[config.mk]
export PLATFORM = asap7
export DESIGN_NAME = onehot_rr_arbiter_flat
export DESIGN_NICKNAME = d
export VERILOG_FILES = /design/src/rtl/onehot_rr_arbiter_pkg.sv /design/src/rtl/onehot_rr_arbiter_if.sv /design/src/rtl/onehot_rr_arbiter_rr_pick.sv /design/src/rtl/onehot_rr_arbiter.sv /design/src/flat_wrapper.sv
export SDC_FILE = /design/constraint.sdc
export NUM_CORES = 1
export LEC_CHECK = 0
export BUFFER_PORTS_ARGS = -buffer_cell BUFx4_ASAP7_75t_R
export CORE_UTILIZATION = 60
export CORNER = WC
export DETAILED_ROUTE_END_ITERATION = 10
export GPL_TIMING_DRIVEN = 0
export PLACE_DENSITY_LB_ADDON = 0.12
export SLEW_MARGIN = 10
export SYNTH_ARGS = -nofsm -noshare
export SYNTH_HDL_FRONTEND = slang
export SYNTH_SLANG_ARGS = --single-unit
export TNS_END_PERCENT = 1
[constraint.sdc]
# times in ps, capacitances in fF
create_clock -name clk -period 1026 [get_ports clk]
set_input_delay 51.3 -clock clk [delete_from_list [all_inputs] [get_ports clk]]
set_output_delay 51.3 -clock clk [all_outputs]
set_load 5 [all_outputs]
[src/rtl/onehot_rr_arbiter_pkg.sv]
// rtl/onehot_rr_arbiter_pkg.sv - shared requester count, pointer width and FSM state type
package onehot_rr_arbiter_pkg;

  localparam int N_REQ = 8;
  localparam int PTR_W = $clog2(N_REQ);

  typedef enum logic {
    IDLE = 1'b0,
    BUSY = 1'b1
  } state_t;

endpackage

[src/rtl/onehot_rr_arbiter_if.sv]
// rtl/onehot_rr_arbiter_if.sv - request/grant bundle between requesters and the arbiter
interface onehot_rr_arbiter_if;
  import onehot_rr_arbiter_pkg::*;

  logic [N_REQ-1:0] req;
  logic             done;
  logic [N_REQ-1:0] grant;
  logic             grant_valid;
  logic             timeout;

  modport master (
    output req, done,
    input  grant, grant_valid, timeout
  );

  modport slave (
    input  req, done,
    output grant, grant_valid, timeout
  );

endinterface

[src/rtl/onehot_rr_arbiter_rr_pick.sv]
// rtl/onehot_rr_arbiter_rr_pick.sv - combinational round-robin pick starting after last_ptr
module rr_pick
  import onehot_rr_arbiter_pkg::*;
(
  input  logic [N_REQ-1:0] req,
  input  logic [PTR_W-1:0] last_ptr,
  output logic [N_REQ-1:0] pick,
  output logic [PTR_W-1:0] pick_idx,
  output logic             pick_valid
);

  logic [PTR_W-1:0]   start;
  logic [2*N_REQ-1:0] req2;
  logic [N_REQ-1:0]   rot;
  logic [PTR_W-1:0]   rot_idx;

  // N_REQ is a power of two, so pointer arithmetic wraps modulo N_REQ for free
  assign start = last_ptr + PTR_W'(1);
  assign req2  = {req, req};
  assign rot   = N_REQ'(req2 >> start);

  always_comb begin
    rot_idx = '0;
    for (int i = N_REQ - 1; i >= 0; i--) begin
      if (rot[i]) rot_idx = PTR_W'(i);
    end
  end

  assign pick_idx   = rot_idx + start;
  assign pick_valid = |req;
  assign pick       = pick_valid ? (N_REQ'(1) << pick_idx) : '0;

endmodule

[src/rtl/onehot_rr_arbiter.sv]
// rtl/onehot_rr_arbiter.sv - round-robin arbiter with registered one-hot grant and hold timeout
module onehot_rr_arbiter
  import onehot_rr_arbiter_pkg::*;
#(
  parameter int N        = N_REQ,
  parameter int MAX_HOLD = 16,
  parameter int CW       = 5
) (
  input  logic                clk,
  input  logic                rst_n,
  onehot_rr_arbiter_if.slave  bus
);

  state_t           state, state_nxt;
  logic [CW-1:0]    hold_cnt, hold_nxt;
  logic [PTR_W-1:0] last_ptr, last_nxt;
  logic [PTR_W-1:0] owner, owner_nxt;
  logic [N-1:0]     grant_q, grant_nxt;
  logic             grant_valid_q, grant_valid_nxt;
  logic             timeout_q, timeout_nxt;

  logic [N-1:0]     pick;
  logic [PTR_W-1:0] pick_idx;
  logic             pick_valid;
  logic             rel_done, rel_drop, rel_hold, rel_any;

  rr_pick u_pick (
    .req        (bus.req),
    .last_ptr   (last_ptr),
    .pick       (pick),
    .pick_idx   (pick_idx),
    .pick_valid (pick_valid)
  );

  assign rel_done = bus.done;
  assign rel_drop = !bus.req[owner];
  assign rel_hold = (hold_cnt == CW'(MAX_HOLD - 1));
  assign rel_any  = rel_done || rel_drop || rel_hold;

  always_ff @(posedge clk or negedge rst_n) begin
    if (!rst_n) begin
      state         <= IDLE;
      hold_cnt      <= '0;
      last_ptr      <= PTR_W'(N - 1);
      owner         <= '0;
      grant_q       <= '0;
      grant_valid_q <= 1'b0;
      timeout_q     <= 1'b0;
    end else begin
      state         <= state_nxt;
      hold_cnt      <= hold_nxt;
      last_ptr      <= last_nxt;
      owner         <= owner_nxt;
      grant_q       <= grant_nxt;
      grant_valid_q <= grant_valid_nxt;
      timeout_q     <= timeout_nxt;
    end
  end

  always_comb begin
    state_nxt = state;
    case (state)
      IDLE:    if (pick_valid) state_nxt = BUSY;
      BUSY:    if (rel_any)    state_nxt = IDLE;
      default: state_nxt = IDLE;
    endcase
  end

  // Release always passes through IDLE, which enforces the one-cycle gap between grants
  always_comb begin
    hold_nxt    = hold_cnt;
    last_nxt    = last_ptr;
    owner_nxt   = owner;
    grant_nxt   = '0;
    timeout_nxt = 1'b0;
    case (state)
      IDLE: begin
        if (pick_valid) begin
          grant_nxt = pick;
          owner_nxt = pick_idx;
          hold_nxt  = '0;
        end
      end
      BUSY: begin
        if (rel_any) begin
          last_nxt    = owner;
          timeout_nxt = rel_hold && !rel_done && !rel_drop;
        end else begin
          grant_nxt = grant_q;
          hold_nxt  = hold_cnt + CW'(1);
        end
      end
      default: ;
    endcase
    grant_valid_nxt = |grant_nxt;
  end

  assign bus.grant       = grant_q;
  assign bus.grant_valid = grant_valid_q;
  assign bus.timeout     = timeout_q;

  a_grant_onehot: assert property (@(posedge clk) disable iff (!rst_n)
    $onehot0(bus.grant) && (bus.grant_valid == |bus.grant));

endmodule

[src/flat_wrapper.sv]
// flat-port wrapper written by rule: the top's interface ports become plain ports
module onehot_rr_arbiter_flat import onehot_rr_arbiter_pkg::*;
#(
  parameter int N        = N_REQ,
  parameter int MAX_HOLD = 16,
  parameter int CW       = 5
)
  (clk, rst_n, bus_req, bus_done, bus_grant, bus_grant_valid, bus_timeout);
  onehot_rr_arbiter_if bus_i ();
  input  logic clk;
  input  logic rst_n;
  input wire logic [$bits(bus_i.req)-1:0] bus_req;
  input wire logic [$bits(bus_i.done)-1:0] bus_done;
  output wire logic [$bits(bus_i.grant)-1:0] bus_grant;
  output wire logic [$bits(bus_i.grant_valid)-1:0] bus_grant_valid;
  output wire logic [$bits(bus_i.timeout)-1:0] bus_timeout;
  assign bus_i.req = bus_req;
  assign bus_i.done = bus_done;
  assign bus_grant = bus_i.grant;
  assign bus_grant_valid = bus_i.grant_valid;
  assign bus_timeout = bus_i.timeout;
  onehot_rr_arbiter #(.N(N), .MAX_HOLD(MAX_HOLD), .CW(CW)) u_core (.clk(clk), .rst_n(rst_n), .bus(bus_i));
endmodule
# Yosys cells after proc, flatten, opt, wreduce, memory -nomap -nowiden
# Index checks and enable logic that the tools add are counted.
op_classes:
  muxes: 21
  magnitude_cmp: 1
  n_bitwise: 1
  n_addsub: 3
  n_reduce_logical: 11
  shift: 2
  eq_ne: 3
op_table:
  columns: ["cell", "count"]
  rows:
  - ["3-bit two-way mux", 8]
  - ["8-bit two-way mux", 2]
  - ["8-bit one-hot mux with 2 select lines", 1]
  - ["8-bit OR reduction", 2]
  - ["16-bit by 3-bit right shift with 8-bit output", 1]
  - ["5-bit two-way mux", 2]
  - ["5-bit one-hot mux with 2 select lines", 1]
  - ["1-bit by 3-bit << shifter with 8-bit output, first input constant", 1]
  - ["2-bit AND reduction", 3]
  - ["5-bit by 1-bit adder with 5-bit output, second input constant", 1]
  - ["5-bit by 4-bit == test with 1-bit output, second input constant", 1]
  - ["1-bit two-way mux", 5]
  - ["3-bit by 4-bit < comparator with 1-bit output, second input constant", 1]
  - ["2-bit inequality test, second input constant", 2]
  - ["3-bit by 1-bit adder with 3-bit output, second input constant", 1]
  - ["3-bit adder", 1]
  - ["1-bit binary-select mux with 3-bit select", 1]
  - ["1-bit logical AND", 2]
  - ["1-bit logical NOT", 2]
  - ["1-bit logical OR", 2]
  - ["1-bit one-hot mux with 2 select lines", 1]
  - ["1-bit inverter", 1]
word_totals:
  register_bits: 22
  inputBits: 11
  wordCells: 49
  out_inout_bits: 10

# Longest topological paths before layout
# Gate-level depths: netlist of run 1.
depth:
  depth_word: 15
  mapped_depth: 14
  ltp_nobuf: 12

# Modules after synthesis
# From an unflattened synthesis of run 1, not the netlist that was laid out.
hier_totals:
  hier_cells: 215
  hier_area_um2: 27.950
by_module_without_submodules:
  columns: ["mod", "n_inst", "cells_per_inst", "seq_area_each_um2", "area_per_inst_um2"]
  rows:
  - ["onehot_rr_arbiter", 1, 127, 8.340, 17.583]
  - ["rr_pick", 1, 88, 0.000, 10.366]

# Least setup slack after synthesis of run 1
# OpenSTA, ideal clock, no wires.
synth_timing:
  kind: "flip-flop to flip-flop"
  startpoint: "register u_core.last_ptr[1]"
  endpoint: "register u_core.grant_valid_q (netlist: u_core.bus.grant_valid)"
  t_arrival_ps: 758.9
  setup_time_ps: 13.8
  n_path_buf: 1
  required_time_ps: 1012.2
  synth_period_minus_slack_ps: 772.7
  path_stages_with_launch: 13
  path_slack_ps: 253.3
  cell_sequence: "DFFASRHQNx1 -> BUFx6f -> OR2x2 -> OA211x2 -> OR5x1 -> AO222x2 -> AO32x1 -> NOR2x1 -> FAx1 -> NOR2x1 -> AO32x1 -> AO31x2 -> OR4x1"
synth_between:
  elab_chain_len: 15
synth_lines:
  columns: ["item", "line", "text"]
  rows:
  - ["start, declared", "onehot_rr_arbiter.sv:16", "logic [PTR_W-1:0] last_ptr, last_nxt;"]
  - ["start signal, assigned", "onehot_rr_arbiter.sv:44", "last_ptr <= PTR_W'(N - 1);"]
  - ["start signal, assigned", "onehot_rr_arbiter.sv:52", "last_ptr <= last_nxt;"]
  - ["3-bit by 1-bit adder with 3-bit output (*)", "onehot_rr_arbiter_rr_pick.sv:18", "assign start = last_ptr + PTR_W'(1);"]
  - ["16-bit by 3-bit right shift with 8-bit output", "onehot_rr_arbiter_rr_pick.sv:20", "assign rot = N_REQ'(req2 >> start);"]
  - ["3-bit two-way mux (8 in a row)", "onehot_rr_arbiter_rr_pick.sv:25", "if (rot[i]) rot_idx = PTR_W'(i);"]
  - ["3-bit adder (*)", "onehot_rr_arbiter_rr_pick.sv:29", "assign pick_idx = rot_idx + start;"]
  - ["1-bit by 3-bit << shifter with 8-bit output (*)", "onehot_rr_arbiter_rr_pick.sv:31", "assign pick = pick_valid ? (N_REQ'(1) << pick_idx) : '0;"]
  - ["8-bit two-way mux (*)", "onehot_rr_arbiter.sv:78", "if (pick_valid) begin"]
  - ["8-bit one-hot mux with 2 select lines (*)", "onehot_rr_arbiter.sv:76", "case (state)"]
  - ["8-bit OR reduction (*)", "onehot_rr_arbiter.sv:95", "grant_valid_nxt = |grant_nxt;"]
  - ["net u_core.grant_valid_nxt", "onehot_rr_arbiter.sv:19", "logic grant_valid_q, grant_valid_nxt;"]
  - ["end signal, assigned", "onehot_rr_arbiter.sv:55", "grant_valid_q <= grant_valid_nxt;"]
  - ["end, declared", "onehot_rr_arbiter.sv:19", null]
# Mark *: on every way through the listed nets, which the timed path passes. The rest lies on a longest branch.
# A chain may end at the register's enable or synchronous reset.

# Worst setup path in the final report of run 1
layout_timing:
  startpoint: "register u_core.last_ptr[1]"
  endpoint: "register u_core.grant_valid_q (netlist: u_core.bus.grant_valid)"
layout_between:
  elab_chain_len: 15
layout_lines:
  columns: ["item", "line", "text"]
  rows:
  - ["3-bit by 1-bit adder with 3-bit output (*)", "onehot_rr_arbiter_rr_pick.sv:18", null]
  - ["16-bit by 3-bit right shift with 8-bit output", "onehot_rr_arbiter_rr_pick.sv:20", null]
  - ["3-bit two-way mux (8 in a row)", "onehot_rr_arbiter_rr_pick.sv:25", null]
  - ["3-bit adder (*)", "onehot_rr_arbiter_rr_pick.sv:29", null]
  - ["1-bit by 3-bit << shifter with 8-bit output (*)", "onehot_rr_arbiter_rr_pick.sv:31", null]
  - ["8-bit two-way mux (*)", "onehot_rr_arbiter.sv:78", null]
  - ["8-bit one-hot mux with 2 select lines (*)", "onehot_rr_arbiter.sv:76", null]
  - ["net u_core.grant_nxt[6]", "onehot_rr_arbiter.sv:18", "logic [N-1:0] grant_q, grant_nxt;"]
  - ["8-bit OR reduction (*)", "onehot_rr_arbiter.sv:95", null]
  - ["net u_core.grant_valid_nxt", "onehot_rr_arbiter.sv:19", null]
# Marked as above.

==> impl_metrics.py, run 1 <==
metrics = {
    "routing": {
        "drc": 0,
        "drt_first_pass_iters": 3,
        "vias": 2250,
        "post_drt_wl_per_cell_um": 1.73,
        "ant_nets": 0,
        "wl_um": 545,
        "drt_iter0_drc": 72,
        "avgViaCountPerCell": 7.14,
    },
    "cells_and_area": {
        "layout.nets": 278,
        "final_util_pct": 72.1,
        "seq_area_um2": 8.34,
        "area_growth_pct": 17.0,
        "drive_above_1_share_pct": 38.9,
        "multi_input_area_um2": 17.6,
        "design_area_um2": 33.4,
        "diodes": 0,
        "fillCellCount": 266,
    },
    "pwr": {
        "irDropWorstVdd_mv": 2.16,
        "p_leak_nw": 330,
        "p_per_area_nw_per_um2": 6330,
    },
    "clocking": {
        "cts_buffer_depth": 2,
        "cts_resized": 0,
        "htree_levels": 1,
        "clk_latency_ps": 74,
        "clockRootBuffer": "BUFx2",
        "cts_sinks": 22,
        "cts_inserted_buffers": 3,
        "cts_setup_buffers": 0,
        "cts_hold_buf": 1,
        "cts_tree": "done",
        "clk_pin_slew_ps": 65,
    },
    "critical_path": {
        "r2r_cells": 13,
        "reg2reg_slack_ps": 196,
        "crit_type": "register to register",
        "startpoint_type": "register",
        "required_ps": 1077,
        "r2r_start": "u_core.last_ptr[1]",
        "r2r-end": "u_core.bus.grant_valid",
        "cp-end-kind": "register",
        "critPathArrivalTime_ps": 880,
        "worstPathMaxFanout": 10,
    },
    "die": {
        "die_area_um2": 79.1,
        "pin_count": 21,
        "initial_core_util_pct": 61.6,
        "die_w_um": 8.90,
        "coreArea_um2": 46.3,
        "die_h_um": 8.90,
        "num_rows": 25,
    },
    "timing": {
        "hold_violations": 0,
        "setup_ws_ps": 196,
        "hold_slack_ps": 21.4,
        "worst_pin_slew_ps": 133,
        "tns_ps": 0,
        "period_share_pct": 80.9,
        "clock_skew_ps": 9.86,
        "relSlewSlack_pct": 58.4,
        "slew_viol_final": 0,
        "rsz0062_at_grt": "false",
        "fin_crit_ps": 830,
        "setup_violations": 0,
        "max_clock_freq_mhz": 1210,
    },
    "place": {
        "place.port_buffers": 20,
        "place.gp.congestion": 0.548,
        "placed_cell_area_um2": 33.0,
        "detailedPlace.worstSlack_ps": 205,
        "dp_hpwl_um": 431,
    },
    "synth": {
        "yosysSeqAreaShare_pct": 29.2,
        "ys_seq_elements": 22,
        "ys_types": 34,
        "synth_cells": 218,
        "syn_area_um2": 28.5,
        "avgSynthCellArea_um2": 0.131,
        "yosysWarnings": 1,
    },
    "global_routing": {
        "grt_pass1_vias": 2026,
        "grt-ovfl-total": 0,
        "grtUsageTotal_pct": 8.67,
        "grt_max_degree": 23,
        "grt_pass1_wl_um": 894,
    },
    "hold_path": {
        "min_path_type": "input port to async pin",
    },
    "flow_run": {
        "max_cap_violations": 0,
    },
    "status": {
        "status": "completed",
    },
}
[how the worst max path moves through the flow]
| stage | slack, ps | startpoint | to |
|---|---|---|---|
| after floorplan | 253 | u_core.last_ptr[1] | u_core.bus.grant_valid |
| final | 196 | u_core.last_ptr[1] | u_core.bus.grant_valid |
| after CTS | 195 | u_core.last_ptr[1] | u_core.bus.grant_valid |
| after detailed placement | 205 | u_core.last_ptr[1] | u_core.bus.grant_valid |
| after global placement | 203 | u_core.last_ptr[1] | u_core.bus.grant_valid |
| after global routing | 171 | u_core.last_ptr[1] | u_core.bus.grant_valid |
[through the flow]
stage | power [mW] | cells
final | 0.211 | 315
after global routing | 0.220 | 315
after CTS | 0.211 | 314
after detailed placement | 0.202 | 309
after global placement | 0.200 | 309
after floorplan | 0.181 | 239
[worst max-delay path, stage by stage (launching register included)]
cell	delay, ps
DFFASRHQNx1	143
BUFx6f	54
OR2x2	39
OA211x2	60
OR5x1	73
AO222x2	63
AO32x1	63
NOR2x1	27
FAx1	108
NOR2x1	53
INVx1	29
AO21x1	40
OAI22x1	23
OR4x1	31
[power by group]
group          total, mW  internal, mW  leakage (nW)  switching, mW
combinational      0.171        0.0812           279         0.0893
sequential        0.0314        0.0254          47.2        0.00596
clock            0.00911       0.00272          3.89        0.00639
[area by class of cell]
| cell class | count | area share [%] |
|---|---|---|
| Inverter | 30 | 3.97 |
| Clock inverter | 1 | 0.218 |
| Tie cell | 22 | 2.88 |
| Tap cell | 50 | 4.37 |
| Sequential cell | 22 | 25.0 |
| Multi-Input combinational cell | 150 | 52.8 |
| Timing Repair Buffer | 22 | 6.55 |
| Clock buffer | 3 | 0.655 |
| Buffer | 15 | 3.54 |
[cells by family (layout without fill, tap and decap cells)]
kind of cell             count (synthesis)  count (layout)  synth area share (%)
AND/OR/NAND/NOR                         75              75                  25.3
AO/OA/AOI/OAI                           67              67                  31.8
buffers and inverters                   45              71                  8.79
flip-flops                              22              22                  29.2
XOR/XNOR                                 7               7                  3.99
adder cells (fa/ha/maj)                  1               1                 0.715
other                                    1              22                 0.153
[layout by cell type, fill, tap and decap left out, types with 6 or more instances in the layout]
cell type / Yosys / routed
OR2x2: 9 / 9
DFFASRHQNx1: 22 / 22
OAI21x1: 6 / 6
OA21x2: 10 / 10
NAND2x1: 15 / 15
BUFx4: 0 / 20
OA211x2: 20 / 20
INVx1: 29 / 29
OR5x1: 11 / 11
BUFx2: 13 / 18
TIEHIx1: 1 / 22
OR3x1: 11 / 11
AO32x1: 7 / 7
NOR2x1: 12 / 12
AO211x2: 10 / 10
[routing by layer]
layer / global-route usage [%] / wire (µm) / vias to the layer above
M1: - / - / 867
M2: 20.8 / 204 / 1194
M3: 17.6 / 266 / 171
M4: 2.48 / 65 / 18
M5: 0.997 / 9 / 0
M6: 0 / 0 / 0
M7: 0 / 0 / -
[cell usage after synthesis]
master | instances | area [µm²]
AND2x2 | 4 | 0.350
AND3x1 | 4 | 0.350
AND4x1 | 3 | 0.306
AND5x1 | 2 | 0.233
AO211x2 | 10 | 2.33
AO21x1 | 4 | 0.350
AO221x1 | 2 | 0.292
AO222x2 | 1 | 0.175
AO22x1 | 3 | 0.394
AO31x2 | 1 | 0.233
AO32x1 | 7 | 0.816
AOI22x1 | 2 | 0.292
BUFx2 | 13 | 0.948
BUFx3 | 1 | 0.0875
BUFx6f | 1 | 0.146
DFFASRHQNx1 | 22 | 8.34
FAx1 | 1 | 0.204
INVx1 | 29 | 1.27
INVx2 | 1 | 0.0583
NAND2x1 | 15 | 1.31
NOR2x1 | 12 | 1.05
NOR3x1 | 3 | 0.481
OA211x2 | 20 | 2.33
OA21x2 | 10 | 1.02
OAI21x1 | 6 | 0.700
OAI22x1 | 1 | 0.146
OR2x2 | 9 | 0.787
OR3x1 | 11 | 0.962
OR4x1 | 1 | 0.102
OR5x1 | 11 | 1.28
TIEHIx1 | 1 | 0.0437
XNOR2x1 | 1 | 0.175
XNOR2x2 | 3 | 0.481
XOR2x2 | 3 | 0.481
[flip-flops by register name (all words and copies together) (netlist names)]
signal,count
u_core.bus.grant_valid,1
u_core.bus.grant,8
u_core.last_ptr,3
u_core.owner,3
u_core.bus.timeout,1
u_core.hold_cnt,5
u_core.state,1
Note: power is estimated with default switching activity, not from simulation.
==> run 2: changes to the inputs <==
ABC_AREA = 1   (was default)
CORE_UTILIZATION = 55   (was 60)
clock period = 756 ps   (was 1026 ps; I/O delays follow)
==> impl_metrics.py, run 2 <==
metrics = {
    "critical_path": {
        "startpoint_type": "register",
        "cp-end-kind": "register",
        "required_ps": 796,
        "critPathLaunch": "u_core.last_ptr[0]",
        "crit_type": "register to register",
        "critPathArrivalTime_ps": 804,
        "r2r_start": "u_core.last_ptr[0]",
        "worstPathMaxFanout": 8,
    },
    "place": {
        "place.gp.congestion": 0.536,
        "dp_cells": 365,
        "place.port_buffers": 20,
        "dp_hpwl_um": 440,
    },
    "timing": {
        "period_share_pct": 101,
        "clock_skew_ps": 6.14,
        "setup_violations": 1,
        "setup_ws_ps": -7.40,
        "max_clock_freq_mhz": 1310,
        "fin_crit_ps": 763,
        "relSlewSlack_pct": 60.8,
        "hold_violations": 0,
        "rsz0062_at_grt": "true",
        "slew_viol_final": 0,
        "worst_pin_slew_ps": 125,
    },
    "cells_and_area": {
        "diodes": 0,
        "layout.nets": 347,
        "stdcell_count": 387,
        "final_cell_mix": "INVx1 (42), NOR2x1 (41), AOI21x1 (31)",
        "largest_register_ffs": 8,
        "layout_commonest_cell": "INVx1",
        "drive_above_1_share_pct": 30.6,
        "area_growth_pct": 22.4,
    },
    "hold_path": {
        "min_path_type": "input port to register",
        "hold_path.startpoint": "bus_done",
    },
    "global_routing": {
        "grt_pass1_wl_um": 932,
        "grt-ovfl-total": 0,
        "grtUsageTotal_pct": 7.93,
        "grt_pass1_vias": 2190,
        "grt_max_degree": 20,
    },
    "die": {
        "die_w_um": 9.59,
        "die_h_um": 9.59,
        "initial_core_util_pct": 57.5,
        "coreArea_um2": 55.1,
        "die_area_um2": 91.9,
        "pin_count": 21,
        "num_rows": 27,
    },
    "synth": {
        "netlist.area_leader.share_pct": 26.3,
        "ys_types": 32,
        "synth.area.top_cells": "DFFASRHQNx1 (26%), NOR2x1 (13%), AOI21x1 (11%)",
        "synthArstFlopShare_pct": 100,
        "avgSynthCellArea_um2": 0.117,
        "syn_area_um2": 31.7,
        "synth_top_area_cell": "DFFASRHQNx1",
        "synth_cells": 270,
        "synthFlopType": "DFFASRHQNx1",
        "netlist_top_cells_count": "NOR2x1 (48), INVx1 (44), AOI21x1 (31)",
        "yosysSeqAreaShare_pct": 26.3,
        "ys_seq_elements": 22,
        "yosysWarnings": 1,
        "yosysMostFrequentCell": "NOR2x1",
    },
    "clocking": {
        "cts_buffer_depth": 2,
        "clk_latency_ps": 69,
        "cts_sinks": 22,
        "clockRootBuffer": "BUFx2",
        "cts_inserted_buffers": 3,
        "cts_tree": "done",
        "htree_levels": 1,
        "clk_pin_slew_ps": 53,
    },
    "status": {
        "violations": "setup timing",
        "status": "finished with violations",
    },
    "flow_run": {
        "max_cap_violations": 0,
    },
    "routing": {
        "drt_iter0_drc": 18,
        "route.m3.wl_um": 299,
        "wl_m4_um": 32,
        "wl_m2_um": 203,
        "drc": 0,
        "avgViaCountPerCell": 5.85,
        "post_drt_wl_per_cell_um": 1.44,
        "drt_first_pass_iters": 3,
        "vias": 2265,
        "ant_nets": 0,
        "wl_um": 556,
    },
}
==> run 2: cell count changes after synthesis, moves of 6 or more <==
cell	change
INVx1	+15
AO21x1	+6
AND2x2	+10
OR3x1	-10
NAND2x1	+14
AO32x1	-7
AO211x2	-10
OR5x1	-10
NOR2x1	+36
AOI21x1	+31
BUFx2	-12
OAI21x1	+15
OR2x2	-7
OA211x2	-19
==> run 2: routing by layer <==
layer | share of wire [%] | up-vias | track usage [%]
M7 | 0 | - | 0
M6 | 0 | 0 | 0
M5 | 3.6 | 0 | 2.48
M4 | 5.8 | 20 | 1.09
M3 | 54 | 93 | 17.4
M2 | 37 | 1208 | 17.2
M1 | - | 944 | -
==> run 2: per-stage QoR <==
step                util, %  TNS, ps  instance area (µm²)  hold WS (ps)  setup slack (ps)
finish                 70.3    -7.40                 38.8          15.6             -7.40
global route           70.3    -61.0                 38.8          13.0             -38.9
CTS                    69.6    -11.3                 38.4          14.5             -11.3
detailed placement     66.1    -77.4                 36.4          58.3             -60.6
global placement       66.1    -50.7                 36.4          58.5             -50.7
floorplan                 -    -5.31                 32.8         -5.04             -5.31
==> run 2: worst paths after layout <==
path,end,slack (ps),cells past startpoint
max in group asynchronous,u_core.bus.grant[1],629,5
setup reg to reg,u_core.bus.grant_valid,-7,19
min in group asynchronous,u_core.last_ptr[2],21,4
hold reg to reg,u_core.bus.grant[5],109,3
setup / recovery,u_core.bus.grant_valid,-7,19
hold / removal,u_core.bus.timeout,16,3
==> run 2: kinds of logic after synthesis <==
kind of cell    count (synthesis)  synth area share [%]
fa+ha+maj                       1                 0.645
other cells                     1                 0.138
buf+inv                        55                  11.1
compound gates                 68                  23.9
flops                          22                  26.3
simple gates                  117                  34.8
xor+xnor                        6                  3.08
==> run 2: layout make-up <==
type | instances | area [µm²]
multi-input combinational | 192 | 20.3
sequential | 22 | 8.34
timing repair buffer | 39 | 3.65
inverter | 47 | 2.20
tie | 22 | 0.962
fill | 297 | 16.3
tap | 54 | 1.57
clock buffer | 3 | 0.219
buffer | 8 | 1.50
==> run 2: critical path, stage by stage, from the launching register on <==
cell	delay [ps]
DFFASRHQNx1	98
BUFx6f	37
XNOR2x2	78
BUFx2	44
OAI21x1	14
OAI21x1	21
INVx1	24
AOI21x1	28
AOI21x1	25
OAI21x1	26
NAND3x1	38
INVx2	20
FAx1	35
XOR2x2	53
OR3x1	51
NAND2x2	39
AOI21x1	30
NAND2x1	28
NOR2x1	22
NAND3x1	20
==> run 2: timing repair <==
item,in CTS,in global routing
resized for setup,8,8
setup buffers,11,2
endpoints found under the hold margin,22,0
pin swaps,19,25
hold buffers,4,0
setup endpoints to repair,8,3
gates cloned,2,0
Power of run 2 is not shown: default switching activity piles up to over one toggle a cycle in this logic, so the estimate is an artifact.
==> run 3: changes to the inputs <==
CAP_MARGIN = 30   (was default)
CELL_PAD_IN_SITES_DETAIL_PLACEMENT = 0   (was default)
CELL_PAD_IN_SITES_GLOBAL_PLACEMENT = 1   (was default)
CORE_UTILIZATION = 43   (was 55)
SETUP_SLACK_MARGIN = 10.0   (was default)
==> impl_metrics.py, run 3 (synthesized netlist as in run 2, its figures left out) <==
metrics = {
    "status": {
        "status": "completed",
    },
    "critical_path": {
        "critPathMaxStageDelay_ps": 104,
        "crit_type": "register to register",
        "critPathArrivalTime_ps": 796,
        "r2r_start": "u_core.last_ptr[0]",
        "required_ps": 797,
        "cp-end-kind": "register",
        "startpoint_type": "register",
        "critPathLaunch": "u_core.last_ptr[0]",
        "reg2reg_slack_ps": 1,
        "crit_buf_inv": 3,
        "path_common_cell": "AOI21x1",
        "r2r-end": "u_core.bus.grant_valid",
        "r2r_cells": 19,
        "worstPathCellList": "BUFx3 > XOR2x2 > BUFx6f > NAND2x1 > AOI21x1 > NOR2x1 > OAI21x1 > AOI21x1 > OAI21x1 > NAND3x1 > INVx2 > FAx1 > XOR2x2 > OR3x1 > NAND2x2 > AOI21x1 > NAND2x1 > NOR2x1 > NAND3x1",
        "crit_slowest_cell": "DFFASRHQNx1",
        "worstPathMaxFanout": 9,
        "crit_end": "u_core.bus.grant_valid",
        "cp_top_family": "simple AND/OR/NAND/NOR gates",
        "cp.depth": 19,
    },
    "timing": {
        "period_share_pct": 99.9,
        "setup_ws_ps": 0.958,
        "hold_violations": 0,
        "fin_crit_ps": 755,
        "tns_ps": 0,
        "max_clock_freq_mhz": 1320,
        "slew_viol_final": 0,
        "setup_violations": 0,
        "relSlewSlack_pct": 59.4,
        "worst_pin_slew_ps": 130,
        "rsz0062_at_grt": "true",
        "clock_skew_ps": 5.96,
    },
    "cells_and_area": {
        "largest_register_ffs": 8,
        "layout_commonest_cell": "INVx1",
        "multi_input_area_um2": 20.3,
        "seq_area_um2": 8.34,
        "drive_above_1_share_pct": 30.4,
        "fillCellCount": 414,
        "final_cell_mix": "INVx1 (42), NOR2x1 (41), AOI21x1 (31)",
        "layout.nets": 349,
        "area_growth_pct": 23.2,
        "diodes": 0,
    },
    "clocking": {
        "clk_pin_slew_ps": 53,
        "cts_buffer_depth": 2,
        "cts_sinks": 22,
        "clk_latency_ps": 68,
        "cts_inserted_buffers": 3,
        "cts_tree": "done",
        "clockRootBuffer": "BUFx2",
        "htree_levels": 1,
    },
    "global_routing": {
        "grt_pass1_wl_um": 998,
        "grt_pass1_vias": 2290,
        "grtUsageTotal_pct": 6.85,
        "grt_max_degree": 20,
        "grt-ovfl-total": 0,
    },
    "place": {
        "place.port_buffers": 20,
        "detailedPlace.worstSlack_ps": -57.8,
        "dp_hpwl_um": 463,
        "place.gp.congestion": 0.524,
    },
    "routing": {
        "route.m3.wl_um": 317,
        "top_layer_used": "M5",
        "ant_nets": 0,
        "avgViaCountPerCell": 5.68,
        "vias": 2254,
        "wl_m2_um": 222,
        "drt_iter0_drc": 17,
        "drt_first_pass_iters": 4,
        "wl_m4_um": 18,
        "wl_um": 577,
        "post_drt_wl_per_cell_um": 1.45,
        "drc": 0,
    },
    "die": {
        "die_area_um2": 112,
        "initial_core_util_pct": 44.3,
        "num_rows": 31,
        "pin_count": 21,
        "die_w_um": 10.6,
        "die_h_um": 10.6,
        "coreArea_um2": 71.4,
    },
    "hold_path": {
        "min_path_type": "input port to register",
    },
    "flow_run": {
        "max_cap_violations": 0,
    },
}
## run 3: routing by layer
layer | vias up | global-route usage (%)
M6 | 0 | 0
M1 | 948 | -
M5 | 0 | 1.90
M2 | 1224 | 14.0
M7 | - | 0
M4 | 22 | 0.913
M3 | 60 | 15.9
## run 3: worst reg2reg max path, stage delays in order, from the launching register on
cell         delay (ps)
DFFASRHQNx1         104
BUFx3                41
XOR2x2               58
BUFx6f               44
NAND2x1              26
AOI21x1              20
NOR2x1               32
OAI21x1              25
AOI21x1              22
OAI21x1              22
NAND3x1              37
INVx2                19
FAx1                 34
XOR2x2               54
OR3x1                52
NAND2x2              39
AOI21x1              30
NAND2x1              26
NOR2x1               22
NAND3x1              20
## run 3: layout make-up
| cell class | count | share of cell area [%] |
|---|---|---|
| Multi-Input combinational cell | 192 | 51.9 |
| Sequential cell | 22 | 21.4 |
| Timing Repair Buffer | 41 | 9.67 |
| Inverter | 47 | 5.64 |
| Tap cell | 62 | 4.63 |
| Buffer | 8 | 3.77 |
| Tie cell | 22 | 2.47 |
| Clock buffer | 3 | 0.560 |
## run 3: stage by stage
stage | util, % | cell area (µm²) | std cells | hold slack, ps
after detailed placement | 51.3 | 36.7 | 373 | 59.4
after global placement | 51.3 | 36.7 | 373 | 59.9
after floorplan | - | 32.8 | 291 | -5.04
after CTS | 54.1 | 38.7 | 394 | 13.1
final | 54.7 | 39.0 | 397 | 14.0
after global routing | 54.7 | 39.0 | 397 | 9.46
## run 3: worst min path at each step
stage / startpoint / to / slack, ps / depth (start not counted)
after floorplan: rst_n / u_core.last_ptr[0] / -5 / 0
after global placement: rst_n / u_core.bus.grant[1] / 60 / 1
after detailed placement: rst_n / u_core.bus.grant[1] / 59 / 1
after CTS: bus_done / u_core.bus.timeout / 13 / 3
after global routing: bus_done / u_core.bus.timeout / 9 / 3
final: bus_done / u_core.bus.timeout / 14 / 3
## run 3: repair_timing
action                                  CTS  global route
hold buffers                              4             0
setup buffers                            13             3
resized for setup                         8             5
hold endpoints to repair                 22             0
endpoints found under the setup margin    9             8
pin swaps                                16            18
gates cloned                              1             0
Power of run 3 is left out for the same reason.
